### src/rtl/cpu_pkg.sv
// Shared definitions for the memory port arbiter.
//   state_t   : arbiter FSM encoding (IDLE / ISSUE / WAIT)
//   req_id_t  : requester identifiers (loader, dmem, ifetch)
package cpu_pkg;

  typedef enum logic [1:0] {
    IDLE  = 2'd0,
    ISSUE = 2'd1,
    WAIT  = 2'd2
  } state_t;

  typedef enum logic [1:0] {
    ID_LD = 2'd0,
    ID_DM = 2'd1,
    ID_IF = 2'd2
  } req_id_t;

endpackage

### src/rtl/mem_port_arbiter_if.sv
// Bundle of requester handshakes and memory-macro signals around the
// memory port arbiter.
//   master : requester/memory side (drives reqs and mem_rdata)
//   slave  : arbiter side (drives acks, rdata, memory controls, busy)
interface mem_port_arbiter_if #(
  parameter int ADDR_W = 14,
  parameter int DATA_W = 32
);

  logic              if_req;
  logic [ADDR_W-1:0] if_addr;
  logic              if_ack;
  logic [DATA_W-1:0] if_rdata;

  logic              dm_req;
  logic              dm_we;
  logic [ADDR_W-1:0] dm_addr;
  logic [DATA_W-1:0] dm_wdata;
  logic              dm_ack;
  logic [DATA_W-1:0] dm_rdata;

  logic              ld_req;
  logic [ADDR_W-1:0] ld_addr;
  logic [DATA_W-1:0] ld_wdata;
  logic              ld_ack;

  logic              mem_en;
  logic              mem_we;
  logic [ADDR_W-1:0] mem_addr;
  logic [DATA_W-1:0] mem_wdata;
  logic [DATA_W-1:0] mem_rdata;

  logic              busy;

  modport master (
    output if_req, if_addr,
    input  if_ack, if_rdata,
    output dm_req, dm_we, dm_addr, dm_wdata,
    input  dm_ack, dm_rdata,
    output ld_req, ld_addr, ld_wdata,
    input  ld_ack,
    input  mem_en, mem_we, mem_addr, mem_wdata,
    output mem_rdata,
    input  busy
  );

  modport slave (
    input  if_req, if_addr,
    output if_ack, if_rdata,
    input  dm_req, dm_we, dm_addr, dm_wdata,
    output dm_ack, dm_rdata,
    input  ld_req, ld_addr, ld_wdata,
    output ld_ack,
    output mem_en, mem_we, mem_addr, mem_wdata,
    input  mem_rdata,
    output busy
  );

endinterface

### src/rtl/arb_priority_sel.sv
// Combinational winner select for the memory port arbiter.
// Ports:
//   ld_req, dm_req, if_req : pending requests
//   starved                : ifetch has lost enough arbitrations to outrank dmem
//   gnt_valid              : at least one request pending
//   gnt_id                 : winning requester (meaningful when gnt_valid)
module arb_priority_sel
  import cpu_pkg::*;
(
  input  logic    ld_req,
  input  logic    dm_req,
  input  logic    if_req,
  input  logic    starved,
  output logic    gnt_valid,
  output req_id_t gnt_id
);

  always_comb begin
    gnt_valid = ld_req | dm_req | if_req;
    gnt_id    = ID_LD;
    if (ld_req) begin
      gnt_id = ID_LD;
    end else if (if_req && (starved || !dm_req)) begin
      // a starved ifetch jumps ahead of dmem, never ahead of the loader
      gnt_id = ID_IF;
    end else if (dm_req) begin
      gnt_id = ID_DM;
    end
  end

endmodule

### src/rtl/mem_port_arbiter.sv
// Shares the single-port instruction/data RAM between the UART loader,
// the dmem stage and instruction fetch. Fixed priority loader > dmem >
// ifetch, with a starvation guard that lets ifetch beat dmem.
// Ports:
//   clock : system clock, rising edge
//   reset : synchronous, active-low
//   bus   : requester handshakes, memory-macro signals and busy
//
// state | meaning
// ------+----------------------------------------------------------
// IDLE  | no transaction; arbitrate and register winner/addr/data
// ISSUE | mem_en high for one cycle; writes ack here
// WAIT  | read latency countdown; ack with mem_rdata at zero
module mem_port_arbiter
  import cpu_pkg::*;
#(
  parameter int ADDR_W     = 14,
  parameter int DATA_W     = 32,
  parameter int RD_LAT     = 1,
  parameter int STARVE_MAX = 4
) (
  input  logic              clock,
  input  logic              reset,
  mem_port_arbiter_if.slave bus
);

  localparam int LAT_W = (RD_LAT > 1) ? $clog2(RD_LAT) : 1;
  localparam int SC_W  = $clog2(STARVE_MAX + 1);

  state_t            state, state_nxt;
  req_id_t           win_id;
  logic [ADDR_W-1:0] addr_q;
  logic [DATA_W-1:0] wdata_q;
  logic              we_q;
  logic [LAT_W-1:0]  lat_cnt;
  logic [SC_W-1:0]   starve_cnt;
  logic [DATA_W-1:0] if_rdata_q;
  logic [DATA_W-1:0] dm_rdata_q;

  logic              starved;
  logic              sel_valid;
  req_id_t           sel_id;
  logic [ADDR_W-1:0] sel_addr;
  logic [DATA_W-1:0] sel_wdata;
  logic              sel_we;
  logic              grant;
  logic              ack_any;
  logic              ack_ok;
  logic              read_done;
  logic              if_deliver;
  logic              dm_deliver;

  assign starved = (starve_cnt >= SC_W'(STARVE_MAX));

  arb_priority_sel u_sel (
    .ld_req    (bus.ld_req),
    .dm_req    (bus.dm_req),
    .if_req    (bus.if_req),
    .starved   (starved),
    .gnt_valid (sel_valid),
    .gnt_id    (sel_id)
  );

  always_comb begin
    sel_addr  = bus.if_addr;
    sel_wdata = '0;
    sel_we    = 1'b0;
    case (sel_id)
      ID_LD: begin
        sel_addr  = bus.ld_addr;
        sel_wdata = bus.ld_wdata;
        sel_we    = 1'b1;
      end
      ID_DM: begin
        sel_addr  = bus.dm_addr;
        sel_wdata = bus.dm_wdata;
        sel_we    = bus.dm_we;
      end
      default: ;
    endcase
  end

  assign grant = (state == IDLE) && sel_valid;

  always_comb begin
    state_nxt = state;
    ack_any   = 1'b0;
    case (state)
      IDLE: begin
        if (sel_valid) state_nxt = ISSUE;
      end
      ISSUE: begin
        if (we_q) begin
          ack_any   = 1'b1;
          state_nxt = IDLE;
        end else begin
          state_nxt = WAIT;
        end
      end
      WAIT: begin
        if (lat_cnt == '0) begin
          ack_any   = 1'b1;
          state_nxt = IDLE;
        end
      end
      default: state_nxt = IDLE;
    endcase
  end

  // Reset is synchronous, but an ack must never show for a transaction
  // that the coming edge aborts, so completions are qualified by reset.
  assign ack_ok     = ack_any & reset;
  assign read_done  = ack_ok & (state == WAIT);
  assign if_deliver = read_done & (win_id == ID_IF);
  assign dm_deliver = read_done & (win_id == ID_DM);

  always_ff @(posedge clock) begin
    if (!reset) begin
      state      <= IDLE;
      win_id     <= ID_LD;
      addr_q     <= '0;
      wdata_q    <= '0;
      we_q       <= 1'b0;
      lat_cnt    <= '0;
      starve_cnt <= '0;
      if_rdata_q <= '0;
      dm_rdata_q <= '0;
    end else begin
      state <= state_nxt;

      if (grant) begin
        win_id  <= sel_id;
        addr_q  <= sel_addr;
        wdata_q <= sel_wdata;
        we_q    <= sel_we;
        if (sel_id == ID_IF) begin
          starve_cnt <= '0;
        end else if (bus.if_req && !starved) begin
          starve_cnt <= starve_cnt + SC_W'(1);
        end
      end

      if (state == ISSUE) begin
        lat_cnt <= LAT_W'(RD_LAT - 1);
      end else if ((state == WAIT) && (lat_cnt != '0)) begin
        lat_cnt <= lat_cnt - LAT_W'(1);
      end

      if (if_deliver) if_rdata_q <= bus.mem_rdata;
      if (dm_deliver) dm_rdata_q <= bus.mem_rdata;
    end
  end

  assign bus.mem_en    = (state == ISSUE) & reset;
  assign bus.mem_we    = we_q;
  assign bus.mem_addr  = addr_q;
  assign bus.mem_wdata = wdata_q;

  assign bus.ld_ack = ack_ok & (win_id == ID_LD);
  assign bus.dm_ack = ack_ok & (win_id == ID_DM);
  assign bus.if_ack = ack_ok & (win_id == ID_IF);

  // read data passes straight through in the ack cycle, then holds
  assign bus.if_rdata = if_deliver ? bus.mem_rdata : if_rdata_q;
  assign bus.dm_rdata = dm_deliver ? bus.mem_rdata : dm_rdata_q;

  assign bus.busy = (state != IDLE);

endmodule

### src/flat_wrapper.sv
// flat-port wrapper written by rule: the top's interface ports become plain ports
module mem_port_arbiter_flat import cpu_pkg::*;
#(
  parameter int ADDR_W     = 14,
  parameter int DATA_W     = 32,
  parameter int RD_LAT     = 1,
  parameter int STARVE_MAX = 4
)
  (clock, reset, bus_if_req, bus_if_addr, bus_if_ack, bus_if_rdata, bus_dm_req, bus_dm_we, bus_dm_addr, bus_dm_wdata, bus_dm_ack, bus_dm_rdata, bus_ld_req, bus_ld_addr, bus_ld_wdata, bus_ld_ack, bus_mem_en, bus_mem_we, bus_mem_addr, bus_mem_wdata, bus_mem_rdata, bus_busy);
  mem_port_arbiter_if #(.ADDR_W(ADDR_W), .DATA_W(DATA_W)) bus_i ();
  input  logic clock;
  input  logic reset;
  input wire logic [$bits(bus_i.if_req)-1:0] bus_if_req;
  input wire logic [$bits(bus_i.if_addr)-1:0] bus_if_addr;
  output wire logic [$bits(bus_i.if_ack)-1:0] bus_if_ack;
  output wire logic [$bits(bus_i.if_rdata)-1:0] bus_if_rdata;
  input wire logic [$bits(bus_i.dm_req)-1:0] bus_dm_req;
  input wire logic [$bits(bus_i.dm_we)-1:0] bus_dm_we;
  input wire logic [$bits(bus_i.dm_addr)-1:0] bus_dm_addr;
  input wire logic [$bits(bus_i.dm_wdata)-1:0] bus_dm_wdata;
  output wire logic [$bits(bus_i.dm_ack)-1:0] bus_dm_ack;
  output wire logic [$bits(bus_i.dm_rdata)-1:0] bus_dm_rdata;
  input wire logic [$bits(bus_i.ld_req)-1:0] bus_ld_req;
  input wire logic [$bits(bus_i.ld_addr)-1:0] bus_ld_addr;
  input wire logic [$bits(bus_i.ld_wdata)-1:0] bus_ld_wdata;
  output wire logic [$bits(bus_i.ld_ack)-1:0] bus_ld_ack;
  output wire logic [$bits(bus_i.mem_en)-1:0] bus_mem_en;
  output wire logic [$bits(bus_i.mem_we)-1:0] bus_mem_we;
  output wire logic [$bits(bus_i.mem_addr)-1:0] bus_mem_addr;
  output wire logic [$bits(bus_i.mem_wdata)-1:0] bus_mem_wdata;
  input wire logic [$bits(bus_i.mem_rdata)-1:0] bus_mem_rdata;
  output wire logic [$bits(bus_i.busy)-1:0] bus_busy;
  assign bus_i.if_req = bus_if_req;
  assign bus_i.if_addr = bus_if_addr;
  assign bus_if_ack = bus_i.if_ack;
  assign bus_if_rdata = bus_i.if_rdata;
  assign bus_i.dm_req = bus_dm_req;
  assign bus_i.dm_we = bus_dm_we;
  assign bus_i.dm_addr = bus_dm_addr;
  assign bus_i.dm_wdata = bus_dm_wdata;
  assign bus_dm_ack = bus_i.dm_ack;
  assign bus_dm_rdata = bus_i.dm_rdata;
  assign bus_i.ld_req = bus_ld_req;
  assign bus_i.ld_addr = bus_ld_addr;
  assign bus_i.ld_wdata = bus_ld_wdata;
  assign bus_ld_ack = bus_i.ld_ack;
  assign bus_mem_en = bus_i.mem_en;
  assign bus_mem_we = bus_i.mem_we;
  assign bus_mem_addr = bus_i.mem_addr;
  assign bus_mem_wdata = bus_i.mem_wdata;
  assign bus_i.mem_rdata = bus_mem_rdata;
  assign bus_busy = bus_i.busy;
  mem_port_arbiter #(.ADDR_W(ADDR_W), .DATA_W(DATA_W), .RD_LAT(RD_LAT), .STARVE_MAX(STARVE_MAX)) u_core (.clock(clock), .reset(reset), .bus(bus_i));
endmodule
### config.mk
export PLATFORM = asap7
export DESIGN_NAME = mem_port_arbiter_flat
export DESIGN_NICKNAME = d
export VERILOG_FILES = /design/src/rtl/cpu_pkg.sv /design/src/rtl/mem_port_arbiter_if.sv /design/src/rtl/arb_priority_sel.sv /design/src/rtl/mem_port_arbiter.sv /design/src/flat_wrapper.sv
export SDC_FILE = /design/constraint.sdc
export NUM_CORES = 1
export LEC_CHECK = 0
export ABC_AREA = 1
export CAP_MARGIN = 20
export CORE_UTILIZATION = 45
export CORNER = BC
export CTS_CLUSTER_SIZE = 30
export DETAILED_ROUTE_END_ITERATION = 8
export DONT_BUFFER_PORTS = 1
export PLACE_DENSITY = 0.6
export SKIP_LAST_GASP = 1
export SLEW_MARGIN = 0
export SYNTH_ARGS = -nofsm -noshare
export SYNTH_HDL_FRONTEND = slang
export SYNTH_SLANG_ARGS = --single-unit
### constraint.sdc
# times in ps, capacitances in fF
create_clock -name clock -period 280 [get_ports clock]
set_input_delay 56 -clock clock [delete_from_list [all_inputs] [get_ports clock]]
set_output_delay 56 -clock clock [all_outputs]
set_load 2 [all_outputs]
* Word level (Yosys, flattened, before mapping)
Cells that the tools add are included.
** Operators by class
- Add/sub/neg operators :: 2
- Bitwise gates (word level) :: 11
- Reduce and logical (&&, ||, !) cells :: 15
- Equality and inequality tests :: 8
- Multiply operators :: 0
- $lt $le $gt $ge :: 1
- Shifts and indexed selects :: 0
- Mux-type cells :: 17
- Divide/modulo/power cells :: 0
** Operators by type and width (number)
- $mux W32 :: 2
- $pmux W32 S2 :: 1
- $pmux W14 S2 :: 1
- $mux W2 :: 5
- $and A1 B1 Y1 :: 8
- $eq A2 B1 Y1 const B :: 3
- $eq A2 B2 Y1 const B :: 3
- $logic_not A2 Y1 :: 3
- $mux W3 :: 2
- $pmux W2 S3 :: 1
- $logic_and A1 B1 Y1 :: 4
- $pmux W1 S2 :: 2
- $reduce_and A2 Y1 :: 2
- $reduce_bool A2 Y1 :: 2
- $add A3 B1 Y3 const B :: 1
- $ge A3 B3 Y1 const B :: 1
- $mux W1 :: 3
- $logic_not A1 Y1 :: 2
- $ne A2 B1 Y1 const B :: 1
- $ne A2 B2 Y1 const B :: 1
- $or A1 B1 Y1 :: 2
- $reduce_or A2 Y1 :: 1
- $logic_or A1 B1 Y1 :: 1
- $not A1 Y1 :: 1
- $sub A1 B1 Y1 const B :: 1
** Word-level totals
- Flip-flop bits (word level) :: 119
- Memory bits (writable) :: 0
- Bits in latches :: 0
- Output and inout bits :: 116
- Bits in read-only memories :: 0
- Memories :: 0
- Word-level logic and storage cells :: 63

* Longest topological paths before layout
- Depth after elaboration :: 8
- Mapped depth :: 8

* Cells and area by module
From an unflattened synthesis, not the netlist that was laid out.
** Unflattened totals
- Cells, all modules :: 697
- Area total of the unflattened synthesis :: 96.213 um2
** Modules (own cells, without submodules)
- mem_port_arbiter :: instances 1, area an instance 95.674 um2, sequential area each 34.700 um2, cells each 692
- arb_priority_sel :: instances 1, area an instance 0.539 um2, sequential area each 0.000 um2, cells each 5

* Least setup slack after synthesis
No wires, ideal clock.
- Path type :: in2out
- From :: input port reset
- To :: output port bus_if_rdata[11]
- Cell stages on the path :: 6
- Required time :: 224.0 ps
- Arrival :: 179.9 ps
- Buffers on the path :: 3
- Setup slack :: 44.1 ps
- Cells stage by stage :: BUFx2 AND3x1 BUFx2 BUFx2 NAND3x1 NAND2x1
** Between the ends
- Longest elaborated chain between the ends :: 4
** RTL lines
- start: declaration :: line flat_wrapper.sv:12 : input logic reset;
- $and A1 B1 Y1 :: line mem_port_arbiter.sv:112 : assign ack_ok = ack_any & reset;
- $and A1 B1 Y1 :: line mem_port_arbiter.sv:113 : assign read_done = ack_ok & (state == WAIT);
- $and A1 B1 Y1 :: line mem_port_arbiter.sv:114 : assign if_deliver = read_done & (win_id == ID_IF);
- $mux W32 :: line mem_port_arbiter.sv:164 : assign bus.if_rdata = if_deliver ? bus.mem_rdata : if_rdata_q;
- end: declaration :: line flat_wrapper.sv:16 : output wire logic [$bits(bus_i.if_rdata)-1:0] bus_if_rdata;
Every way passes these cells.

* Worst setup path after layout
- From :: register u_core.state[0]
- To :: output port bus_dm_rdata[5]
** Between the ends
- Longest elaborated chain between the ends :: 6
** RTL lines
- start: declaration :: line mem_port_arbiter.sv:30 : state_t state, state_nxt;
- start signal: assignment :: line mem_port_arbiter.sv:129 : state <= state_nxt;
- $eq A2 B2 Y1 or $eq A2 B1 Y1 (tied branches) :: line mem_port_arbiter.sv:88, mem_port_arbiter.sv:113
- $pmux W1 S2 :: line mem_port_arbiter.sv:88 : case (state)
- $and A1 B1 Y1 :: line mem_port_arbiter.sv:112
- $and A1 B1 Y1 (*) :: line mem_port_arbiter.sv:113
- $and A1 B1 Y1 (*) :: line mem_port_arbiter.sv:115 : assign dm_deliver = read_done & (win_id == ID_DM);
- $mux W32 (*) :: line mem_port_arbiter.sv:165 : assign bus.dm_rdata = dm_deliver ? bus.mem_rdata : dm_rdata_q;
- end: declaration :: line flat_wrapper.sv:22 : output wire logic [$bits(bus_i.dm_rdata)-1:0] bus_dm_rdata;
Mark *: on every way between the ends. The rest lies on a longest branch, timed or not.

==> results.sh <==
export IMPL_status="completed"
export IMPL_grt_setup_unrepaired="yes"
export IMPL_place_area_um2=111
export IMPL_initial_core_util=0.457
export IMPL_root_buffer="BUFx4"
export IMPL_tns_ps=0
export IMPL_crit_start="u_core.state[0]"
export IMPL_m4_usage=0.0598
export IMPL_cts_tree="built"
export IMPL_use_m3=0.165
export IMPL_setup_viol_count_final=0
export IMPL_clockBufferDepth=2
export IMPL_power_per_cell_area_nw_per_um2=15800
export IMPL_path_max_fanout=20
export IMPL_coreArea_um2=239
export IMPL_die_h_um=17.6
export IMPL_synth_seq_area_share=0.317
export IMPL_drt_iter0_markers=137
export IMPL_dieWidth_um=17.6
export IMPL_finalHoldViolations=0
export IMPL_grt_pass1_vias=7193
export IMPL_irDropWorstVdd_v=0.00452
export IMPL_port_buffers=0
export IMPL_global_route_usage_m2=0.188
export IMPL_min_path_type="in -> reg"
export IMPL_fmax_mhz=3630
export IMPL_start_kind="register"
export IMPL_synth_distinct_cells=24
export IMPL_syn_inst=870
export IMPL_fillCellCount=1183
export IMPL_hpwl_um=1770
export IMPL_drc=0
export IMPL_avgSynthCellArea_um2=0.126
export IMPL_worstMarginPinSlew_ps=176
export IMPL_grt_use_total=0.0900
export IMPL_area_growth_syn_to_layout_pct=11.8
export IMPL_clk_latency_ps=61
export IMPL_slew_headroom=0.451
export IMPL_synth_net_count=1014
export IMPL_cap_violations=0
export IMPL_grt_max_degree=68
export IMPL_dr_pass1_iters=4
export IMPL_ys_seq_elements=119
export IMPL_antenna_diode_count=0
export IMPL_end_kind="output port"
export IMPL_grt_pass1_wl_um=3560
export IMPL_p_leak_nw=74.0
export IMPL_wl_um=2370
export IMPL_final_util=0.511
export IMPL_synth_top_area_cell="DFFHQNx1"
export IMPL_finalCriticalPeriod_ps=275
export IMPL_multi_input_area_um2=64.3
export IMPL_slew_viol_final=0
export IMPL_dieArea_um2=309
export IMPL_yosysWarnings=1
export IMPL_cp_arrival_ps=219
export IMPL_worstReg2RegStart="u_core.state[1]"
export IMPL_boundaryPins=260
export IMPL_numCtsBuffers=17
export IMPL_setup_worst_path_end="bus_dm_rdata[5]"
export IMPL_ys_top_cells_by_area="DFFHQNx1 (32%), NAND3x1 (19%), AOI21x1 (15%)"
export IMPL_antenna_left=0
export IMPL_cts_sinks=119
export IMPL_period_share=0.983
export IMPL_rrSetupSlack_ps=68
export IMPL_wl_m4_um=323
export IMPL_vias=7336
export IMPL_hold_slack_ps=2.13
export IMPL_drive_gt1_frac=0.158
export IMPL_wl_m2_um=838
export IMPL_wl_per_cell_um=2.33
export IMPL_synth_top_cell_area_share=0.317
export IMPL_required_ps=224
export IMPL_rows=57
export IMPL_fin_skew_ps=2.86
export IMPL_gp_congestion=0.554
export IMPL_synth_area_um2=109
export IMPL_seq_area_um2=34.7
export IMPL_grt_overflow=0
export IMPL_critPathKind="reg -> out"
export IMPL_regToRegEndpoint="u_core.bus.mem_addr[8]"
export IMPL_reg2regPathDepth=6
export IMPL_via_per_inst=7.21
export IMPL_gr_max_usage_layer="M2"
export IMPL_path_clk_slew_ps=11
export IMPL_m3_wirelength_um=1070
export IMPL_fin_nets=1036
export IMPL_htreeDepth=4
export IMPL_design_area_um2=122
-- worst min path at each step --
stage / start / endpoint / cells after the start
2_1_floorplan: u_core.bus.mem_we / u_core.state[1] / 1
3_3_place_gp: u_core.win_id[1] / u_core.win_id[1] / 1
3_5_place_dp: u_core.win_id[1] / u_core.win_id[1] / 1
4_1_cts: bus_mem_rdata[8] / u_core.dm_rdata_q[8] / 2
5_1_grt: bus_mem_rdata[5] / u_core.if_rdata_q[5] / 2
6_report: bus_mem_rdata[6] / u_core.if_rdata_q[6] / 2
-- worst max-delay path, stage by stage (launching register included) --
cell and delay (ps):
DFFHQNx1 41, INVx2 11, NOR2x2 12, AND3x4 26, BUFx12f 18, AO21x1 25, NAND2x1 15
-- timing repair --
| action | 4_1_cts | 5_1_grt |
|---|---|---|
| gates resized for setup | 16 | 25 |
| setup buffers | 6 | 13 |
| endpoints found under the hold margin | 18 | 5 |
| cloned | 0 | 5 |
| endpoints found under the setup margin | 64 | 64 |
| hold buffers | 19 | 5 |
| pin swaps | 23 | 22 |
-- Yosys cell counts --
cell / instances
NAND3x1: 128
AOI211x1: 3
AO21x1: 66
NOR2x2: 2
BUFx6f: 1
BUFx2: 65
DFFHQNx1: 119
OR4x1: 1
AND2x2: 4
INVx2: 3
AND3x1: 2
INVx1: 132
AND4x1: 1
XOR2x2: 2
OAI21x1: 48
NAND2x1: 105
AO32x1: 1
OA21x2: 14
OR3x1: 2
XNOR2x2: 1
BUFx3: 4
AOI21x1: 141
AOI22x1: 1
NOR2x1: 24
-- power breakdown --
group | switching [mW] | leakage, nW | internal, mW
Combinational | 0.250 | 48.8 | 0.113
Sequential | 0.0159 | 19.5 | 0.689
Clock | 0.272 | 5.71 | 0.589
-- metrics by stage --
step	std cells	setup slack (ps)	power, mW
after detailed placement	939	48.9	1.07
after CTS	994	-1.21	1.93
after floorplan	870	44.1	1.03
after global routing	1017	-4.09	1.98
after global placement	939	50.7	1.06
final	1017	4.88	1.93
-- layer usage --
| layer | up-vias | part of all wire |
|---|---|---|
| M5 | 0 | 0.061 |
| M6 | 0 | 0 |
| M2 | 3883 | 0.35 |
| M7 | - | 0 |
| M4 | 151 | 0.14 |
| M1 | 2876 | - |
| M3 | 426 | 0.45 |
-- registers in the layout (all words and copies together) (netlist names) --
signal / flops
u_core.starve_cnt: 3
u_core.win_id: 2
u_core.dm_rdata_q: 32
u_core.bus.mem_we: 1
u_core.state: 2
u_core.if_rdata_q: 32
u_core.bus.mem_wdata: 32
u_core.bus.mem_addr: 14
u_core.lat_cnt: 1
-- final cells by class --
cell class              count  area share
multi-input cells         547       0.526
flip-flops and latches    119       0.284
repair buffers             72      0.0651
inverters                 135      0.0490
clock buffers              28      0.0481
well taps                 114      0.0272
clock inverters             2     0.00119
-- kinds of logic after synthesis --
kind of cell	share of synthesized area
simple gates	0.302
flops	0.317
xor+xnor	0.00440
buf+inv	0.102
compound gates	0.275
-- cell usage in the layout, fill, tap and decap left out, types with 2 or more instances in the layout --
cell type,netlist,final
DFFHQNx1,119,118
BUFx3,4,25
AND2x2,4,3
NOR2x2,2,4
INVx2,3,4
BUFx4f,0,5
XOR2x2,2,2
INVx3,0,3
AOI21x1,141,141
OR3x1,2,2
BUFx24,0,2
NOR2x1,24,22
BUFx10,0,16
OAI21x1,48,48
BUFx2,65,24
BUFx6f,1,16
NAND2x2,0,2
BUFx12f,0,6
AO21x1,66,60
AOI211x1,3,3
BUFx12,0,5
AND3x4,0,2
INVx1,132,130
AO21x2,0,6
NAND2x1,105,103
NAND3x1,128,128
OA21x2,14,14
(Power assumes the default switching activity.)
